<file path="src/rtl/ex_muldiv_if.sv">
`default_nettype none
// ============================================================================
//  Module      : ex_muldiv_if
//  Description : Request/response bundle between the EX stage and the
//                iterative multiply/divide unit (HI/LO owner).
//  Revision    : 1.0 - initial release
// ============================================================================
interface ex_muldiv_if;
  logic        start;
  logic [2:0]  op;
  logic [31:0] a;
  logic [31:0] b;
  logic        flush;
  logic        busy;
  logic        done;
  logic [31:0] hi;
  logic [31:0] lo;

  // Pipeline side: issues requests, observes status and HI/LO
  modport master (
    output start, op, a, b, flush,
    input  busy, done, hi, lo
  );

  // Unit side
  modport slave (
    input  start, op, a, b, flush,
    output busy, done, hi, lo
  );
endinterface
`default_nettype wire

</file>
<file path="src/rtl/ex_muldiv.sv">
`default_nettype none
// ============================================================================
//  Module      : ex_muldiv
//  Description : Iterative multiply/divide unit for the EX stage. Owns HI/LO,
//                runs MULT/MULTU in MUL_CYCLES cycles and DIV/DIVU with a
//                restoring radix-2 divider (32 iterations + 1 sign fix-up).
//  Revision    : 1.0 - initial release
// ============================================================================
module ex_muldiv #(
  parameter int MUL_CYCLES = 4
) (
  input  logic        clk,
  input  logic        rst,
  ex_muldiv_if.slave  mdu_bus
);

  localparam int CNT_W = ($clog2(MUL_CYCLES) > 6) ? $clog2(MUL_CYCLES) : 6;
  localparam logic [CNT_W-1:0] MUL_LOAD = CNT_W'(MUL_CYCLES - 1);
  localparam logic [CNT_W-1:0] DIV_LAST = CNT_W'(32);

  localparam logic [2:0] OP_MULT  = 3'b000;
  localparam logic [2:0] OP_MULTU = 3'b001;
  localparam logic [2:0] OP_DIV   = 3'b010;
  localparam logic [2:0] OP_DIVU  = 3'b011;
  localparam logic [2:0] OP_MTHI  = 3'b100;
  localparam logic [2:0] OP_MTLO  = 3'b101;

  typedef enum logic [1:0] {
    S_IDLE = 2'd0,
    S_MUL  = 2'd1,
    S_DIV  = 2'd2
  } state_t;

  state_t           state_q, state_d;
  logic [CNT_W-1:0] cnt_q, cnt_d;
  logic [31:0]      a_q, a_d;       // multiplicand
  logic [31:0]      b_q, b_d;       // multiplier, or divisor magnitude
  logic [63:0]      rq_q, rq_d;     // remainder (upper) / quotient (lower)
  logic             sgn_q, sgn_d;   // signed multiply
  logic             qneg_q, qneg_d; // negate quotient at fix-up
  logic             rneg_q, rneg_d; // negate remainder at fix-up
  logic [31:0]      hi_q, hi_d;
  logic [31:0]      lo_q, lo_d;
  logic             done_q, done_d;

  logic        w_accept;
  logic        w_op_signed;
  logic [31:0] w_abs_a;
  logic [31:0] w_abs_b;
  logic [63:0] w_ext_a;
  logic [63:0] w_ext_b;
  logic [63:0] w_prod;
  logic [32:0] w_top;
  logic        w_ge;
  logic [31:0] w_diff;
  logic [63:0] w_step;
  logic [31:0] w_quo;
  logic [31:0] w_rem;

  // Request qualification and operand conditioning
  always_comb begin
    w_accept    = mdu_bus.start && (state_q == S_IDLE) && !mdu_bus.flush &&
                  !(mdu_bus.op[2] && mdu_bus.op[1]);
    w_op_signed = ~mdu_bus.op[0];
    w_abs_a     = (w_op_signed && mdu_bus.a[31]) ? (32'd0 - mdu_bus.a) : mdu_bus.a;
    w_abs_b     = (w_op_signed && mdu_bus.b[31]) ? (32'd0 - mdu_bus.b) : mdu_bus.b;
  end

  // Datapath: full 64-bit product, one restoring divide step, sign fix-up.
  // The shifted partial remainder is 33 bits wide because an unsigned divisor
  // can be >= 2^31, so the remainder may carry out of the upper half.
  always_comb begin
    w_ext_a = sgn_q ? {{32{a_q[31]}}, a_q} : {32'd0, a_q};
    w_ext_b = sgn_q ? {{32{b_q[31]}}, b_q} : {32'd0, b_q};
    w_prod  = w_ext_a * w_ext_b;
    w_top   = rq_q[63:31];
    w_ge    = (w_top >= {1'b0, b_q});
    w_diff  = w_top[31:0] - b_q;
    w_step  = w_ge ? {w_diff, rq_q[30:0], 1'b1} : {rq_q[62:0], 1'b0};
    w_quo   = qneg_q ? (32'd0 - rq_q[31:0])  : rq_q[31:0];
    w_rem   = rneg_q ? (32'd0 - rq_q[63:32]) : rq_q[63:32];
  end

  // Next-state and register-update decisions
  always_comb begin
    state_d = state_q;
    cnt_d   = cnt_q;
    a_d     = a_q;
    b_d     = b_q;
    rq_d    = rq_q;
    sgn_d   = sgn_q;
    qneg_d  = qneg_q;
    rneg_d  = rneg_q;
    hi_d    = hi_q;
    lo_d    = lo_q;
    done_d  = 1'b0;

    case (state_q)
      S_IDLE: begin
        if (w_accept) begin
          case (mdu_bus.op)
            OP_MULT, OP_MULTU: begin
              state_d = S_MUL;
              cnt_d   = MUL_LOAD;
              a_d     = mdu_bus.a;
              b_d     = mdu_bus.b;
              sgn_d   = w_op_signed;
            end
            OP_DIV, OP_DIVU: begin
              state_d = S_DIV;
              cnt_d   = '0;
              b_d     = w_abs_b;
              rq_d    = {32'd0, w_abs_a};
              sgn_d   = w_op_signed;
              qneg_d  = w_op_signed && (mdu_bus.a[31] ^ mdu_bus.b[31]);
              rneg_d  = w_op_signed && mdu_bus.a[31];
            end
            OP_MTHI: hi_d = mdu_bus.a;
            OP_MTLO: lo_d = mdu_bus.a;
            default: ;
          endcase
        end
      end
      S_MUL: begin
        if (mdu_bus.flush) begin
          state_d = S_IDLE;
          cnt_d   = '0;
        end else if (cnt_q == '0) begin
          hi_d    = w_prod[63:32];
          lo_d    = w_prod[31:0];
          done_d  = 1'b1;
          state_d = S_IDLE;
        end else begin
          cnt_d = cnt_q - 1'b1;
        end
      end
      S_DIV: begin
        if (mdu_bus.flush) begin
          state_d = S_IDLE;
          cnt_d   = '0;
        end else if (cnt_q == DIV_LAST) begin
          hi_d    = w_rem;
          lo_d    = w_quo;
          done_d  = 1'b1;
          cnt_d   = '0;
          state_d = S_IDLE;
        end else begin
          rq_d  = w_step;
          cnt_d = cnt_q + 1'b1;
        end
      end
      default: begin
        state_d = S_IDLE;
        cnt_d   = '0;
      end
    endcase
  end

  // State and architectural registers, asynchronously cleared
  always_ff @(posedge clk or posedge rst) begin
    if (rst) begin
      state_q <= S_IDLE;
      cnt_q   <= '0;
      a_q     <= '0;
      b_q     <= '0;
      rq_q    <= '0;
      sgn_q   <= 1'b0;
      qneg_q  <= 1'b0;
      rneg_q  <= 1'b0;
      hi_q    <= '0;
      lo_q    <= '0;
      done_q  <= 1'b0;
    end else begin
      state_q <= state_d;
      cnt_q   <= cnt_d;
      a_q     <= a_d;
      b_q     <= b_d;
      rq_q    <= rq_d;
      sgn_q   <= sgn_d;
      qneg_q  <= qneg_d;
      rneg_q  <= rneg_d;
      hi_q    <= hi_d;
      lo_q    <= lo_d;
      done_q  <= done_d;
    end
  end

  // Outputs come straight from registers
  always_comb begin
    mdu_bus.busy = (state_q != S_IDLE);
    mdu_bus.done = done_q;
    mdu_bus.hi   = hi_q;
    mdu_bus.lo   = lo_q;
  end

endmodule
`default_nettype wire

</file>
<file path="src/flat_wrapper.sv">
// flat-port wrapper written by rule: the top's interface ports become plain ports
module ex_muldiv_flat 
#(
  parameter int MUL_CYCLES = 4
)
  (clk, rst, mdu_bus_start, mdu_bus_op, mdu_bus_a, mdu_bus_b, mdu_bus_flush, mdu_bus_busy, mdu_bus_done, mdu_bus_hi, mdu_bus_lo);
  ex_muldiv_if mdu_bus_i ();
  input  logic clk;
  input  logic rst;
  input wire logic [$bits(mdu_bus_i.start)-1:0] mdu_bus_start;
  input wire logic [$bits(mdu_bus_i.op)-1:0] mdu_bus_op;
  input wire logic [$bits(mdu_bus_i.a)-1:0] mdu_bus_a;
  input wire logic [$bits(mdu_bus_i.b)-1:0] mdu_bus_b;
  input wire logic [$bits(mdu_bus_i.flush)-1:0] mdu_bus_flush;
  output wire logic [$bits(mdu_bus_i.busy)-1:0] mdu_bus_busy;
  output wire logic [$bits(mdu_bus_i.done)-1:0] mdu_bus_done;
  output wire logic [$bits(mdu_bus_i.hi)-1:0] mdu_bus_hi;
  output wire logic [$bits(mdu_bus_i.lo)-1:0] mdu_bus_lo;
  assign mdu_bus_i.start = mdu_bus_start;
  assign mdu_bus_i.op = mdu_bus_op;
  assign mdu_bus_i.a = mdu_bus_a;
  assign mdu_bus_i.b = mdu_bus_b;
  assign mdu_bus_i.flush = mdu_bus_flush;
  assign mdu_bus_busy = mdu_bus_i.busy;
  assign mdu_bus_done = mdu_bus_i.done;
  assign mdu_bus_hi = mdu_bus_i.hi;
  assign mdu_bus_lo = mdu_bus_i.lo;
  ex_muldiv #(.MUL_CYCLES(MUL_CYCLES)) u_core (.clk(clk), .rst(rst), .mdu_bus(mdu_bus_i));
endmodule
</file>
<file path="config.mk">
export PLATFORM = asap7
export DESIGN_NAME = ex_muldiv_flat
export DESIGN_NICKNAME = d
export VERILOG_FILES = /design/src/rtl/ex_muldiv_if.sv /design/src/rtl/ex_muldiv.sv /design/src/flat_wrapper.sv
export SDC_FILE = /design/constraint.sdc
export NUM_CORES = 2
export LEC_CHECK = 0
export BUFFER_PORTS_ARGS = -buffer_cell BUFx2_ASAP7_75t_R
export CORE_AREA = 1 1 41.2 41.4
export CORNER = TC
export DETAILED_ROUTE_END_ITERATION = 10
export DIE_AREA = 0 0 42.2 42.4
export PLACE_DENSITY_LB_ADDON = 0.25
export SLEW_MARGIN = 20
export SYNTH_ARGS = -nofsm -noshare
export SYNTH_HDL_FRONTEND = slang
export SYNTH_SLANG_ARGS = --single-unit
</file>
<file path="constraint.sdc">
# times in ps, capacitances in fF
create_clock -name clk -period 2720 [get_ports clk]
set_input_delay 544 -clock clk [delete_from_list [all_inputs] [get_ports clk]]
set_output_delay 544 -clock clk [all_outputs]
set_load 1 [all_outputs]
</file>
Word level (Yosys, flattened, before mapping):

Index checks and enable logic that the tools add are counted.

* add/sub/neg operators: 7
* $mul: 1
* divide/modulo/power cells: 0
* $lt $le $gt $ge: 1
* equal/unequal tests: 21
* shift-type cells: 0
* muxes and demuxes: 46
* bitwise operators: 2
* reductions and logical operators: 28

Operators by type and width (number)
* 2-to-1 mux 32 bit: 16
* 2-to-1 mux 64 bit: 7
* one-hot mux 32 bit (3 select lines): 2
* one-hot mux 64 bit (2 select lines): 1
* subtractor 1 x 32 -> 32 bit (first input constant): 4
* multiplier 64 x 64 -> 64 bit: 1
* one-hot mux 32 bit (2 select lines): 1
* greater-or-equal comparator 33 x 32 -> 1 bit: 1
* subtractor 32 bit: 1
* 2-to-1 mux 6 bit: 5
* one-hot mux 6 bit (3 select lines): 1
* AND reduction 3 bit: 5
* AND reduction 7 bit: 2
* inequality test 2 bit (second input constant): 6
* one-hot mux 6 bit (2 select lines): 1
* 2-to-1 mux 2 bit: 5
* logical AND 1 bit: 7
* adder 6 x 1 -> 6 bit (second input constant): 1
* equality test 3 x 2 -> 1 bit (second input constant): 2
* equality test 3 bit (second input constant): 2
* equality test 6 bit (second input constant): 1
* logical NOT 6 bit: 1
* inequality test 2 x 1 -> 1 bit (second input constant): 3
* inequality test 3 x 2 -> 1 bit (second input constant): 2
* other kinds (20): 28

* register bits: 204
* latch bits: 0
* memory bits (writable): 0
* memory bits (read-only): 0
* input bits: 71
* output and inout port bits: 66
* logic and storage cells: 117
* memories kept: 0

Logic depth before layout (Yosys ltp):

* word-level depth: 6
* depth in mapped cells: 40
* gate-level depth less buffers: 37

Least setup slack after synthesis:

No wires, ideal clock.

* kind: reg2reg
* start point: register u_core.sgn_q
* end point: register u_core.hi_q[31], in the netlist u_core.mdu_bus.hi[31]
* setup time: 18.8 ps
* data arrival time: 1517.5 ps
* required time: 2701.2 ps
* path slack: 1183.7 ps
* cell stages (with the launch flop): 37
* period minus slack after synthesis: 1536.3 ps
* path through: DFFASRHQNx1 -> BUFx2 -> BUFx2 -> BUFx2 -> BUFx2 -> BUFx2 -> BUFx2 -> OR3x1 -> FAx1 -> XNOR2x2 -> XNOR2x2 -> FAx1 -> INVx1 -> AO32x1 -> FAx1 -> MAJx2 -> OA21x2 -> XNOR2x2 -> INVx1 -> FAx1 -> FAx1 -> FAx1 -> FAx1 -> XNOR2x2 -> XNOR2x2 -> XNOR2x2 -> XNOR2x2 -> XNOR2x2 -> XNOR2x2 -> XNOR2x2 -> XNOR2x2 -> XNOR2x2 -> XNOR2x2 -> XNOR2x2 -> NAND3x1 -> AND3x1 -> OA22x2

* longest elaborated chain between the ends: 5
* elaborated cells between the ends (all ways): 6

Ends and longest elaborated chain
* start, declared: line ex_muldiv.sv:39 `logic sgn_q, sgn_d;`
* start signal, assigned: line ex_muldiv.sv:179 `sgn_q <= sgn_d;`
* 2-to-1 mux 64 bit (on tied branches): line ex_muldiv.sv:73, ex_muldiv.sv:74
* multiplier 64 x 64 -> 64 bit (*): line ex_muldiv.sv:75 `w_prod = w_ext_a * w_ext_b;`
* 2-to-1 mux 32 bit (*): line ex_muldiv.sv:128 `end else if (cnt_q == '0) begin`
* 2-to-1 mux 32 bit (*): line ex_muldiv.sv:125 `if (mdu_bus.flush) begin`
* one-hot mux 32 bit (3 select lines) (*): line ex_muldiv.sv:98 `case (state_q)`
* end signal, assigned: line ex_muldiv.sv:182 `hi_q <= hi_d;`
* end, declared: line ex_muldiv.sv:42 `logic [31:0] hi_q, hi_d;`

Mark *: on every way between the ends. The rest lies on a longest branch, timed or not. The select of a mux whose other input is x is not followed.
A chain may end at the register's enable or synchronous reset.

Worst setup path after layout:

* start point: register u_core.a_q[31]
* end point: register u_core.hi_q[31], in the netlist u_core.mdu_bus.hi[31]

* longest elaborated chain between the ends: 5

Ends and longest elaborated chain
* start, declared: line ex_muldiv.sv:36 `logic [31:0] a_q, a_d;`
* start signal, assigned: line ex_muldiv.sv:164 `a_q <= '0;`
* start signal, assigned: line ex_muldiv.sv:176 `a_q <= a_d;`
* 2-to-1 mux 64 bit: line ex_muldiv.sv:73 `w_ext_a = sgn_q ? {{32{a_q[31]}}, a_q} : {32'd0, a_q};`
* multiplier 64 x 64 -> 64 bit: line ex_muldiv.sv:75
* 2-to-1 mux 32 bit: line ex_muldiv.sv:128
* 2-to-1 mux 32 bit: line ex_muldiv.sv:125
* one-hot mux 32 bit (3 select lines): line ex_muldiv.sv:98

Every way passes these cells. The select of a mux whose other input is x is not followed.

==> flow_summary.ini <==
[clock_network]
ctsHoldBuffers = 0
cts.sinks = 204
path_clk_slew_ps = 17
cts_buffers = 14
cts_max_level = 1
postCtsSetupRepairBufs = 0
worstSkewPairLatency_ps = 88
post_cts.resized_instances = 0
root_buffer = BUFx8
cts_buffer_depth = 3
cts_tree = done

[timing]
timing.setup.tns_ps = 0
worst_slew_pin_slew_ps = 279.5
fmax_mhz = 608.4
finalHoldViolCount = 0
slew_viol_final = 0
finalSetupViolCount = 0
skew_ps = 10.88
period_minus_slack_ps = 1644
rsz0062_at_grt = false
slew_headroom_pct = 12.67
period_share_pct = 60.42

[worst_setup_path]
cp-start-kind = register
crit_required_ps = 2783
cp_slowest_cell = FAx1
timing.rr.end = u_core.mdu_bus.hi[31]
r2r-start = u_core.a_q[31]
cp.arrival_ps = 1706
endpoint_kind = register
cpPeakStageDelay_ps = 174
r2r_slack_ps = 1076
reg2reg_depth = 32
crit_fanout = 40
path_buf_inv = 4
critPathTopFamily = adder cells
cp_common_cell = XNOR2x2
critical_path_class = reg -> reg

[placed_design]
port_buffers = 136
gp_congestion = 0.6609
dp_hpwl_um = 19290

[yosys]
avgSynthCellArea_um2 = 0.1114
synth_area_um2 = 883.5
synth_simple_gate_area_share_pct = 19.82
synth_ff_type = DFFASRHQNx1
synth_xor_area_share_pct = 15.83
synthCells = 7932
ys_types = 39
synth_seq_cells = 204
synth_fa_ha_area_share_pct = 31.11
synthArstFlopShare_pct = 100.0
yosys_warnings = 1
seq_area_frac_synth_pct = 8.753
synth_comb_area_leader = adder cells
synth_compound_area_share_pct = 9.785

[detailed_routing]
via_per_inst = 7.644
drt_pre_antenna_iters = 5
routed_wl_um = 24070
vias = 63784
drtIter0Drc = 1790
avgRoutedWirePerCell_um = 2.885
drc_errors = 0
ant_nets = 0

[floorplan]
die_area_um2 = 1789
rows = 149
die_w_um = 42.20
ioPinCount = 137
core_area_um2 = 1614
die_h_um = 42.40
initial_core_util_pct = 54.73

[worst_hold_path]
min_from = u_core.mdu_bus.hi[18]
worstHoldPathType = reg -> reg
min_to = u_core.mdu_bus.hi[18]
whs_path_depth = 1

[status]
status = complete, no violations

[grt]
grt_pass1_vias = 58661
grt_pass1_wl_um = 35610
grt_max_degree = 95
grt_usage_pct = 16.15
overflow = 0

[finish]
final_layout_size_suffix_gt1_share_pct = 26.55
final_nets = 9249
syn_to_final_growth_pct = 1.817
n_antenna_cell = 0

[flow_run]
maxCapViolations = 0
[registers in the layout, indices dropped and copies added, names as in the netlist]
register and count:
u_core.a_q 32, u_core.rneg_q 1, u_core.mdu_bus.lo 32, u_core.rq_q 64, u_core.state_q 2, u_core.qneg_q 1
u_core.sgn_q 1, u_core.mdu_bus.hi 32, u_core.cnt_q 6, u_core.b_q 32, u_core.mdu_bus.done 1
[how the worst max path moves through the flow]
stage	start	endpoint	slack, ps	cells past startpoint
after floorplan	u_core.sgn_q	u_core.mdu_bus.hi[31]	1184	36
after global placement	u_core.a_q[31]	u_core.mdu_bus.hi[31]	1106	32
after detailed placement	u_core.a_q[31]	u_core.mdu_bus.hi[31]	1096	32
after CTS	u_core.a_q[31]	u_core.mdu_bus.hi[31]	1093	32
after global routing	u_core.a_q[31]	u_core.mdu_bus.hi[31]	1046	32
final	u_core.a_q[31]	u_core.mdu_bus.hi[31]	1076	32
[cells in the mapped netlist (all sizes together), types with 5 or more instances]
library cell  instances  share of area [%]
BUF                 431                3.6
OR4                  11               0.13
OAI22                10               0.17
NOR2               1016                 10
AO21                174                1.7
NAND2               206                2.0
OR3                 189                1.9
XOR2                257                4.7
AOI21                66               0.87
AO22                 36               0.53
AND5                 10               0.13
OAI21                62               0.82
MAJ                 206                3.1
AND2                190                1.9
DFFASRHQN           204                8.8
AO32                 15               0.20
AND4                 16               0.18
OR2                 236                2.3
OA31                 11               0.27
FA                 1214                 28
XNOR2               615                 11
OA21                230                2.7
AND3                100               0.99
AO221                44               0.73
AOI22                10               0.17
OA211                82                1.1
INV                2250                 11
OA22                  9               0.15
NAND3                 5              0.091
[placed cells by master (no fill, tap or decap), types with 190 or more instances in the layout]
master / Yosys / final
XNOR2x2: 614 / 614
AND2x2: 190 / 190
FAx1: 1214 / 1214
OR2x2: 236 / 236
TIEHIx1: 1 / 204
INVx1: 2250 / 2247
NOR2x1: 1016 / 1016
OA21x2: 230 / 230
MAJx2: 206 / 206
XOR2x2: 257 / 257
DFFASRHQNx1: 204 / 204
NAND2x1: 206 / 206
[layer usage]
metal	part of all wire, %	wire [um]	up-vias	GRT usage [%]
M7	0.054	13	-	0.05862
M6	0.066	16	4	0
M5	2.8	682	28	2.440
M4	19	4495	429	7.021
M3	48	11520	5921	32.23
M2	30	7339	37137	37.48
M1	-	-	20265	-
[cell families after synthesis]
kind of cell | count (synthesis)
AO/OA/AOI/OAI | 768
AND/OR/NAND/NOR | 1986
adder cells (fa/ha/maj) | 1420
other | 1
XOR/XNOR | 872
flip-flops | 204
buffers and inverters | 2681
[worst reg2reg max path: cells and delay by family, from the launching register on]
kind | cells | stage delay, ps
XOR/XNOR | 13 | 457
AND/OR/NAND/NOR | 4 | 171
flip-flops | 1 | 55
adder cells (fa/ha/maj) | 9 | 705
buffers and inverters | 4 | 187
AO/OA/AOI/OAI | 2 | 45
[final cells by class]
cell class	count	area, um^2
inverters	2250	98.49
multi-input cells	5046	676.3
repair buffers	244	21.99
tie cells	204	8.923
well taps	373	10.88
flip-flops and latches	204	77.33
clock buffers	23	5.657
fillers	8747	714.6
[metrics by stage]
step / cells / utilization, % / instance area [um^2] / hold WS (ps) / worst slack, ps
floorplan: 8135 / - / 892.4 / 56.03 / 1184
global placement: 8316 / 55.32 / 892.9 / 58.19 / 1106
detailed placement: 8318 / 55.33 / 893.1 / 58.59 / 1096
CTS: 8341 / 55.68 / 898.8 / 58.16 / 1093
global route: 8344 / 55.73 / 899.5 / 59.86 / 1046
finish: 8344 / 55.73 / 899.5 / 58.04 / 1076
Power is left out: the tool's default activity adds up to more than one toggle a clock period on the data nets, which glitch-free logic cannot reach.
